--- config.mk ---
export PLATFORM = asap7
export DESIGN_NAME = serial_subtractor
export DESIGN_NICKNAME = d
export VERILOG_FILES = /design/src/rtl/serial_subtractor.sv
export SDC_FILE = /design/constraint.sdc
export NUM_CORES = 1
export LEC_CHECK = 0
export BUFFER_PORTS_ARGS = -buffer_cell BUFx2_ASAP7_75t_R
export CORE_ASPECT_RATIO = 0.75
export CORE_MARGIN = 1
export CORE_UTILIZATION = 35
export CORNER = TC
export CTS_BUF_LIST = BUFx16f_ASAP7_75t_R
export DETAILED_ROUTE_END_ITERATION = 7
export SLEW_MARGIN = 10
export SYNTH_ARGS = -nofsm -noshare
export SYNTH_HDL_FRONTEND = slang
export SYNTH_SLANG_ARGS = --single-unit
--- constraint.sdc ---
# times in ps, capacitances in fF
create_clock -name clk -period 250 [get_ports clk]
set_input_delay 50 -clock clk [delete_from_list [all_inputs] [get_ports clk]]
set_output_delay 50 -clock clk [all_outputs]
set_load 0.5 [all_outputs]
--- src/rtl/serial_subtractor.sv ---
// Bit-serial WIDTH-bit subtractor: diff = a - b - borrow_in, one bit per clock, LSB first.
// Optional signed-overflow output is enabled by defining SERIAL_SUB_OVF_EN.
module serial_subtractor #(
    parameter int unsigned WIDTH = 8
) (
    input  logic             clk,
    input  logic             rst,
    input  logic             start,
    input  logic [WIDTH-1:0] a,
    input  logic [WIDTH-1:0] b,
    input  logic             borrow_in,
    output logic             busy,
    output logic             done,
    output logic [WIDTH-1:0] diff,
`ifdef SERIAL_SUB_OVF_EN
    output logic             borrow_out,
    output logic             overflow
`else
    output logic             borrow_out
`endif
);

    localparam int unsigned CNT_W = (WIDTH > 2) ? $clog2(WIDTH) : 1;

    typedef enum logic [1:0] {
        S_IDLE = 2'd0,
        S_RUN  = 2'd1,
        S_DONE = 2'd2
    } state_t;

    state_t           state_q;
    logic [WIDTH-1:0] a_sr_q;
    logic [WIDTH-1:0] b_sr_q;
    logic [WIDTH-1:0] res_sr_q;
    logic             brw_q;
    logic [CNT_W-1:0] cnt_q;
    logic             last_bit;
    logic             cell_d;
    logic             cell_bout;

    // Full-subtractor cell on the current LSBs
    assign cell_d    = a_sr_q[0] ^ b_sr_q[0] ^ brw_q;
    assign cell_bout = (~a_sr_q[0] & b_sr_q[0]) | (~(a_sr_q[0] ^ b_sr_q[0]) & brw_q);
    assign last_bit  = (cnt_q == CNT_W'(WIDTH - 1));

`ifdef SERIAL_SUB_OVF_EN
    // Borrow into the MSB cell differs from the borrow out of it on signed overflow
    logic ovf_q;

    always_ff @(posedge clk) begin
        if (rst) begin
            ovf_q    <= 1'b0;
            overflow <= 1'b0;
        end else begin
            if (state_q == S_RUN && last_bit) begin
                ovf_q <= brw_q ^ cell_bout;
            end
            if (state_q == S_DONE) begin
                overflow <= ovf_q;
            end
        end
    end
`endif

    // Sequencer and datapath; outputs are registered and hold between results
    always_ff @(posedge clk) begin
        if (rst) begin
            state_q    <= S_IDLE;
            a_sr_q     <= '0;
            b_sr_q     <= '0;
            res_sr_q   <= '0;
            brw_q      <= 1'b0;
            cnt_q      <= '0;
            busy       <= 1'b0;
            done       <= 1'b0;
            diff       <= '0;
            borrow_out <= 1'b0;
        end else begin
            done <= 1'b0;
            case (state_q)
                S_IDLE: begin
                    if (start) begin
                        a_sr_q  <= a;
                        b_sr_q  <= b;
                        brw_q   <= borrow_in;
                        cnt_q   <= '0;
                        busy    <= 1'b1;
                        state_q <= S_RUN;
                    end
                end
                S_RUN: begin
                    a_sr_q   <= a_sr_q >> 1;
                    b_sr_q   <= b_sr_q >> 1;
                    res_sr_q <= {cell_d, res_sr_q[WIDTH-1:1]};
                    brw_q    <= cell_bout;
                    if (last_bit) begin
                        state_q <= S_DONE;
                    end else begin
                        cnt_q <= cnt_q + CNT_W'(1);
                    end
                end
                S_DONE: begin
                    done       <= 1'b1;
                    diff       <= res_sr_q;
                    borrow_out <= brw_q;
                    busy       <= 1'b0;
                    state_q    <= S_IDLE;
                end
                default: begin
                    busy    <= 1'b0;
                    state_q <= S_IDLE;
                end
            endcase
        end
    end

endmodule

==> qor.yml, run 1 <==
status: "complete, no violations"
ant_nets: 0
final-hold-violation-count: 0
routedWlPerCell_um: 1.642
cts_tree: "done"
via_per_inst: 6.361
totalWireLength_um: 450
rows: 27
avgSynthCellArea_um2: 0.1420
chipHeight_um: 9.584
synth_area_um2: 26.84
syn_nets: 210
grt_setup_unrepaired: "no"
die_w_um: 12.11
worstSetupEndpointType: "flip-flop"
cp.required_ps: 274
synth.area.top_cells: "DFFHQNx1, AOI221x1, OA211x2, OA21x2, NAND2x1"
power.density_mw_per_mm2: 15550
hold_path.class: "in2reg"
clock_path_buffers: 2
grt_pass1_wl_um: 749
crit_path_frequent_cell: "BUFx3"
grt_overflow: 0
synth_cells: 189
path_clk_slew_ps: 12
static-leakage-power_nw: 26.69
cts_root_buf: "BUFx16f"
slowest_stage: "DFFHQNx1"
cp_data_arrival_time_ps: 248
min_period_ps: 224.4
worst_pin_slew_ps: 131.2
cts_resized: 0
regArea_um2: 11.96
synth-seq-cells: 41
ys_seq_area_share_pct: 44.54
final-setup-viol-count: 0
drtPass1Iterations: 2
drc_errors: 0
setup-tns-final_ps: 0
cts_sinks: 41
gp_congestion: 0.5118
crit_path_max_fanout: 18
via_count: 1743
timing.fmax_mhz: 4456
io_pins: 31
nets: 240
cts_setup_buffers: 0
ctsHoldBuffers: 0
synth_cell_types: 24
diodes: 0
layout-drive-gt1-share_pct: 39.55
max_stage_delay_ps: 67
synth_warnings: 1
yosys.area.top_type_share_pct: 44.54
start_kind: "flip-flop"
finish.utilization_pct: 43.41
hold_ws_ps: 27.60
report.final.slew_viol_count: 0
htree_levels: 2
min_period_over_period_pct: 89.76
drt_iter0_drc: 20
multi_input_area_um2: 12.32
io_buffers: 30
cap_violations: 0
insertion_delay_ps: 41
stdcell_area_um2: 31.78
power_mw: 0.4944
crit_type: "reg2reg"
yosys.area.top_type: "DFFHQNx1"
grt_max_degree: 25
ir_worst_vdd_mv: 5.888
crit_chain: "BUFx3, OAI21x1, BUFx3, AOI221x1"
track_usage_pct: 5.003
slew_headroom_pct: 59.01
dieArea_um2: 116.1
place_hpwl_um: 317.2
placedInstanceArea_um2: 30.01
core_area_um2: 73.22
cts_buffers: 5
start_util_pct: 36.66
n_fill_cell: 363
skew_ps: 2.739
syn2layout_area_growth_pct: 18.41
grt_pass1_vias: 1670
## where the power goes
| group | internal [mW] | switching (mW) | leakage (nW) |
|---|---|---|---|
| Combinational | 0.0284 | 0.0302 | 14.8 |
| Sequential | 0.210 | 0.00685 | 9.18 |
| Clock | 0.141 | 0.0780 | 2.71 |
## placed cells by master, fill, tap and decap left out, drive strengths merged
| master | Yosys | final |
|---|---|---|
| OA21 | 16 | 16 |
| AOI211 | 1 | 1 |
| AND2 | 4 | 4 |
| DFFHQN | 41 | 41 |
| AOI221 | 14 | 14 |
| OR4 | 1 | 1 |
| FA | 1 | 1 |
| OAI21 | 3 | 3 |
| AOI21 | 1 | 1 |
| INV | 27 | 30 |
| AO21 | 13 | 13 |
| BUF | 14 | 42 |
| AND3 | 4 | 4 |
| NAND2 | 18 | 18 |
| OR5 | 1 | 1 |
| OR3 | 8 | 8 |
| AO22 | 2 | 2 |
| OA211 | 20 | 20 |
## worst max-delay path, delay by kind of cell, from the launching register on
kind / cells / cell delay (ps)
DFF: 1 / 67
buffers and inverters: 2 / 82
AOI/OAI and AO/OA: 2 / 53
## flip-flops by register name, indices dropped and copies added (netlist names)
name and flops:
state_q 2, borrow_out 1, done 1, diff 8, b_sr_q 8, busy 1
res_sr_q 8, a_sr_q 8, cnt_q 3, brw_q 1
## layout make-up
| cell class | instances | share of cell area, % |
|---|---|---|
| well taps | 54 | 4.954 |
| multi-input cells | 107 | 38.76 |
| clock inverters | 3 | 0.5505 |
| repair buffers | 37 | 9.174 |
| inverters | 27 | 3.899 |
| clock buffers | 5 | 5.046 |
| flip-flops and latches | 41 | 37.61 |
## routing by layer
metal / wire length (µm) / vias up / part of all wire, % / track usage, %
M1: - / 721 / - / -
M2: 225 / 937 / 50 / 12.57
M3: 182 / 67 / 40 / 8.212
M4: 28 / 18 / 6.2 / 2.213
M5: 13 / 0 / 2.9 / 1.565
M6: 0 / 0 / 0 / 0
M7: 0 / - / 0 / 0
## path summary, 6_finish.rpt
check	start	endpoint	slack (ps)	cells after the start
worst max-delay path	state_q[1]	a_sr_q[4]	26	4
worst min-delay path	rst	cnt_q[2]	28	2
worst max register to register	state_q[1]	a_sr_q[4]	26	4
worst min register to register	a_sr_q[5]	a_sr_q[5]	61	1
## metrics by stage
stage / worst slack, ps / std cells
6_report: 25.59 / 274
5_1_grt: 15.25 / 274
4_1_cts: 26.54 / 274
3_5_place_dp: 27.92 / 266
3_3_place_gp: 28.64 / 266
2_1_floorplan: 46.54 / 189
## logic make-up after synthesis
logic type / after synthesis / synth area share (%)
AO/OA/AOI/OAI: 70 / 33.03
adder cells (fa/ha/maj): 1 / 0.7605
AND/OR/NAND/NOR: 36 / 12.11
buffers and inverters: 41 / 9.560
flip-flops: 41 / 44.54
## Yosys cell counts
| cell type | n |
|---|---|
| AND2x2 | 4 |
| AND3x1 | 4 |
| AO21x1 | 13 |
| AO22x1 | 2 |
| AOI211x1 | 1 |
| AOI21x1 | 1 |
| AOI221x1 | 14 |
| BUFx2 | 7 |
| BUFx3 | 3 |
| BUFx4f | 1 |
| BUFx6f | 3 |
| DFFHQNx1 | 41 |
| FAx1 | 1 |
| INVx1 | 25 |
| INVx2 | 1 |
| INVx4 | 1 |
| NAND2x1 | 17 |
| NAND2x2 | 1 |
| OA211x2 | 20 |
| OA21x2 | 16 |
| OAI21x1 | 3 |
| OR3x1 | 8 |
| OR4x1 | 1 |
| OR5x1 | 1 |
No activity file was read; power rests on OpenSTA's default activity.
==> run 2: changes to the inputs <==
--- a/config.mk
+++ b/config.mk
@@ -6,12 +6,15 @@
 export NUM_CORES = 1
 export LEC_CHECK = 0
 export BUFFER_PORTS_ARGS = -buffer_cell BUFx2_ASAP7_75t_R
+export CELL_PAD_IN_SITES_DETAIL_PLACEMENT = 1
+export CELL_PAD_IN_SITES_GLOBAL_PLACEMENT = 1
 export CORE_ASPECT_RATIO = 0.75
 export CORE_MARGIN = 1
 export CORE_UTILIZATION = 35
 export CORNER = TC
 export CTS_BUF_LIST = BUFx16f_ASAP7_75t_R
 export DETAILED_ROUTE_END_ITERATION = 7
+export PLACE_DENSITY_LB_ADDON = 0.1
 export SLEW_MARGIN = 10
 export SYNTH_ARGS = -nofsm -noshare
 export SYNTH_HDL_FRONTEND = slang
==> run 2 against run 1 <==
Design area rose by 0.28%. Via count up 2.3%. Utilization is 0.12 points higher. Critical path depth grew 1. Global-route usage increased by 0.67 points. Highest routed layer unchanged.
==> qor.yml, run 2 (synthesis results as in run 1) <==
status: "complete, no violations"  # unchanged
worstSetupEndpointType: "flip-flop"  # unchanged
grt_pass1_wl_um: 841  # was 749 µm
ir_worst_vdd_mv: 6.075  # was 5.888 mV
worst_pin_slew_ps: 137.9  # was 131.2 ps
start_kind: "flip-flop"  # unchanged
cts_root_buf: "BUFx16f"  # unchanged
crit_path_max_fanout: 17  # was 18
hp-start: "rst"  # unchanged
groute.layer.m4.usage_pct: 2.622  # was 2.213%
via_per_inst: 6.484  # was 6.361
cp.required_ps: 281  # was 274 ps
cts_setup_buffers: 0  # unchanged
r2r_slack_ps: 30  # was 26 ps
crit_type: "reg2reg"  # unchanged
hold_path.class: "in2reg"  # unchanged
hold_depth: 2  # unchanged
htree_levels: 2  # unchanged
grt_util_m2_pct: 13.51  # was 12.57%
start_util_pct: 36.66  # unchanged
clock_path_buffers: 2  # unchanged
final-setup-viol-count: 0  # unchanged
insertion_delay_ps: 40  # was 41 ps
final-hold-violation-count: 0  # unchanged
skew_ps: 2.297  # was 2.739 ps
nets: 241  # was 240
gp_congestion: 0.5285  # was 0.5118
n_fill_cell: 438  # was 363
cts_tree: "done"  # unchanged
via_count: 1783  # was 1743
layout-drive-gt1-share_pct: 40.27  # was 39.55%
ctsHoldBuffers: 0  # unchanged
grt_busiest_layer: "M2"  # unchanged
slew_headroom_pct: 56.91  # was 59.01%
cts_resized: 0  # unchanged
worstHoldEndpoint: "cnt_q[2]"  # unchanged
cap_violations: 0  # unchanged
io_buffers: 30  # unchanged
dp.cells: 267  # was 266
grt_setup_unrepaired: "no"  # unchanged
min_period_ps: 219.9  # was 224.4 ps
final_common_cell: "DFFHQNx1"  # unchanged
regArea_um2: 11.96  # unchanged
power_mw: 0.4969  # was 0.4944 mW
rows: 27  # unchanged
m3_usage_pct: 9.700  # was 8.212%
drt_iter0_drc: 93  # was 20
r2r_cells: 5  # was 4
finish.utilization_pct: 43.53  # was 43.41%
track_usage_pct: 5.671  # was 5.003%
path_clk_slew_ps: 11  # was 12 ps
power.density_mw_per_mm2: 15590  # was 15550 mW/mm²
grt_overflow: 0  # unchanged
setup-tns-final_ps: 0  # unchanged
report.final.slew_viol_count: 0  # unchanged
min_period_over_period_pct: 87.96  # was 89.76%
layoutNonFillerInstCount: 275  # was 274
r2r-start: "state_q[0]"  # was state_q[1]
ant_nets: 0  # unchanged
grt_pass1_vias: 1802  # was 1670
cts_sinks: 41  # unchanged
grt_max_degree: 25  # unchanged
die_w_um: 12.11  # unchanged
cts_buffers: 5  # unchanged
regToRegEndpoint: "a_sr_q[2]"  # was a_sr_q[4]
dieArea_um2: 116.1  # unchanged
io_pins: 31  # unchanged
multi_input_area_um2: 12.32  # unchanged
mostFrequentLayoutCells: "DFFHQNx1, BUFx2, INVx1, OA211x2, NAND2x1"  # unchanged
routedWlPerCell_um: 1.851  # was 1.642 µm
timing.fmax_mhz: 4548  # was 4456 MHz
hold_ws_ps: 30.10  # was 27.60 ps
core_area_um2: 73.22  # unchanged
totalWireLength_um: 509  # was 450 µm
drtPass1Iterations: 3  # was 2
static-leakage-power_nw: 26.90  # was 26.69 nW
chipHeight_um: 9.584  # unchanged
diodes: 0  # unchanged
cp_data_arrival_time_ps: 251  # was 248 ps
syn2layout_area_growth_pct: 18.74  # was 18.41%
place_hpwl_um: 363.6  # was 317.2 µm
drc_errors: 0  # unchanged
[run 2: changes by cell type in the layout (fill, tap and decap cells not counted), sizes merged]
cell	previous run	this run
BUF	42	43
[run 2: how the worst max path moves through the flow]
stage / slack [ps] / from / cells after the start / end
after floorplan: 47 / state_q[0] / 5 / cnt_q[1]
after detailed placement: 27 / state_q[0] / 5 / a_sr_q[6]
after global routing: 22 / state_q[0] / 5 / a_sr_q[3]
final: 30 / state_q[0] / 5 / a_sr_q[2]
after global placement: 34 / state_q[0] / 5 / a_sr_q[6]
after CTS: 29 / state_q[0] / 5 / a_sr_q[3]
[run 2: layout make-up]
cell class              instances  share of cell area (%)
multi-input cells             107                   38.66
inverters                      27                   3.888
repair buffers                 38                   9.424
well taps                      54                   4.941
clock buffers                   5                   5.032
clock inverters                 3                  0.5489
flip-flops and latches         41                   37.51
[run 2: critical path, cell delays in order (launching register included)]
cell and delay (ps):
DFFHQNx1 62, INVx4 28, OA21x2 47, BUFx3 32, OA21x2 24, AOI221x1 14
[run 2: metrics by stage]
stage | area [µm²] | setup WS [ps]
floorplan | 26.84 | 46.54
detailed placement | 30.09 | 27.46
finish | 31.87 | 30.10
global placement | 30.09 | 34.08
global route | 31.87 | 22.16
CTS | 31.87 | 29.41
[run 2: power by group]
group	internal, mW	switching, mW
sequential	0.210	0.00720
clock	0.141	0.0803
combinational	0.0284	0.0304
[run 2: metal layers]
metal	part of all wire, %	routed length (µm)
M6	0	0
M4	5.7	29
M2	48	245
M7	0	0
M3	41	211
M5	4.3	22
==> run 3: changes to the inputs <==
--- a/config.mk
+++ b/config.mk
@@ -5,7 +5,7 @@
 export SDC_FILE = /design/constraint.sdc
 export NUM_CORES = 1
 export LEC_CHECK = 0
-export BUFFER_PORTS_ARGS = -buffer_cell BUFx2_ASAP7_75t_R
+export BUFFER_PORTS_ARGS = -buffer_cell BUFx3_ASAP7_75t_R
 export CELL_PAD_IN_SITES_DETAIL_PLACEMENT = 1
 export CELL_PAD_IN_SITES_GLOBAL_PLACEMENT = 1
 export CORE_ASPECT_RATIO = 0.75
==> constraint.sdc (replaced) <==
# times in ps, capacitances in fF
create_clock -name clk -period 250 [get_ports clk]
set_input_delay 25 -clock clk [delete_from_list [all_inputs] [get_ports clk]]
set_output_delay 25 -clock clk [all_outputs]
set_load 0.5 [all_outputs]
==> run 3 against run 2 <==
Worst setup slack lost 5.0 ps. Global-route usage shrank 0.16 points. Clock-buffer cell count is the same. Critical path depth shrank 1. Clock power is essentially flat. Sequential share of layout area shrank 0.41 points. Sequential power is essentially flat. Utilization grew 0.48 points. Design area grew 1.1%. Die area is the same. Largest cell class unchanged.
==> qor.yml, run 3 (synthesis results as in run 1) <==
status: "complete, no violations"  # unchanged
dieArea_um2: 116.1  # unchanged
drtPass1Iterations: 3  # unchanged
grt_pass1_vias: 1737  # was 1802
via_count: 1720  # was 1783
routedWlPerCell_um: 1.836  # was 1.851 µm
min_period_over_period_pct: 89.95  # was 87.96%
min_period_ps: 224.9  # was 219.9 ps
worst_pin_slew_ps: 137.0  # was 137.9 ps
drt_iter0_drc: 65  # was 93
dr_wl_m4_um: 33  # was 29 µm
power.density_mw_per_mm2: 15430  # was 15590 mW/mm²
start_kind: "flip-flop"  # unchanged
final_common_cell: "DFFHQNx1"  # unchanged
hold_ws_ps: 13.61  # was 30.10 ps
report.final.slew_viol_count: 0  # unchanged
placedInstanceArea_um2: 30.44  # was 30.09 µm²
cts_buffers: 5  # unchanged
n_fill_cell: 444  # was 438
cts_setup_buffers: 0  # unchanged
cts_root_buf: "BUFx16f"  # unchanged
grt_max_degree: 25  # unchanged
cap_violations: 0  # unchanged
cts_tree: "done"  # unchanged
grt_overflow: 0  # unchanged
insertion_delay_ps: 40  # about the same
gp_congestion: 0.5211  # was 0.5285
die_w_um: 12.11  # unchanged
grt_setup_unrepaired: "no"  # unchanged
syn2layout_area_growth_pct: 20.04  # was 18.74%
layout-drive-gt1-share_pct: 39.55  # was 40.27%
timing.fmax_mhz: 4447  # was 4548 MHz
drt-m2-wl_um: 235  # was 245 µm
path_clk_slew_ps: 11  # about the same
diodes: 0  # unchanged
static-leakage-power_nw: 28.04  # was 26.90 nW
cts_resized: 0  # unchanged
track_usage_pct: 5.514  # was 5.671%
nets: 240  # was 241
final-setup-viol-count: 0  # unchanged
power_mw: 0.4970  # was 0.4969 mW
via_per_inst: 6.277  # was 6.484
ctsHoldBuffers: 0  # unchanged
rows: 27  # unchanged
cts_sinks: 41  # unchanged
crit_type: "reg2reg"  # unchanged
chipHeight_um: 9.584  # unchanged
stdcell_area_um2: 32.22  # was 31.87 µm²
final-hold-violation-count: 0  # unchanged
finish.utilization_pct: 44.01  # was 43.53%
route.m3.wl_um: 210  # was 211 µm
ir_worst_vdd_mv: 6.215  # was 6.075 mV
hold_path.class: "in2reg"  # unchanged
slew_headroom_pct: 57.19  # was 56.91%
ant_nets: 0  # unchanged
cp.required_ps: 274  # was 281 ps
totalWireLength_um: 503  # was 509 µm
crit_path_max_fanout: 16  # was 17
worstSetupEndpointType: "flip-flop"  # unchanged
cp_data_arrival_time_ps: 249  # was 251 ps
core_area_um2: 73.22  # unchanged
htree_levels: 2  # unchanged
clock_path_buffers: 2  # unchanged
io_pins: 31  # unchanged
mostFrequentLayoutCells: "DFFHQNx1, BUFx3, INVx1, OA211x2, NAND2x1"  # was DFFHQNx1, BUFx2, INVx1, OA211x2, NAND2x1
io_buffers: 30  # unchanged
grt_pass1_wl_um: 806  # was 841 µm
place_hpwl_um: 354.5  # was 363.6 µm
drc_errors: 0  # unchanged
skew_ps: 2.361  # was 2.297 ps
start_util_pct: 36.66  # unchanged
setup-tns-final_ps: 0  # unchanged
## run 3: cell count changes in the layout (fill, tap and decap cells not counted)
cell   previous run  this run
BUFx2            30         0
INVx1            25        26
BUFx3             6        35
INVx3             0         1
INVx2             4         2
## run 3: area by class of cell
class / instances / area [µm²] / share of cell area, %
Sequential cell: 41 / 11.96 / 37.10
Clock buffer: 5 / 1.604 / 4.977
Clock inverter: 3 / 0.1750 / 0.5430
Inverter: 27 / 1.239 / 3.846
Multi-Input combinational cell: 107 / 12.32 / 38.24
Timing Repair Buffer: 37 / 3.353 / 10.41
Tap cell: 54 / 1.575 / 4.887
## run 3: per-layer routing
metal	part of all wire, %	track usage [%]	up-vias
M3	42	9.562	56
M5	4.8	2.534	0
M4	6.6	2.588	18
M7	0	0	-
M1	-	-	721
M2	47	12.48	925
M6	0	0	0
## run 3: report_power, final
| group | internal [mW] | total (mW) | switching, mW |
|---|---|---|---|
| Combinational | 0.0303 | 0.0607 | 0.0304 |
| Sequential | 0.210 | 0.217 | 0.00717 |
| Clock | 0.141 | 0.219 | 0.0781 |
## run 3: critical path, cell delays in order (launching register included)
cell      delay [ps]
DFFHQNx1          86
NAND2x2           36
BUFx6f            36
OA21x2            29
AOI221x1          15
## run 3: metrics by stage
stage                     cells  setup slack (ps)
final                       274             25.13
after floorplan             189             46.54
after detailed placement    266             24.10
after global placement      266             26.97
after CTS                   274             24.04
after global routing        274             14.94
## run 3: worst paths after layout
kind / startpoint / to / slack [ps] / cells past startpoint
setup / recovery: state_q[1] / a_sr_q[2] / 25 / 4
hold reg to reg: b_sr_q[5] / b_sr_q[5] / 62 / 1
setup reg to reg: state_q[1] / a_sr_q[2] / 25 / 4
hold / removal: b[5] / b_sr_q[5] / 14 / 3
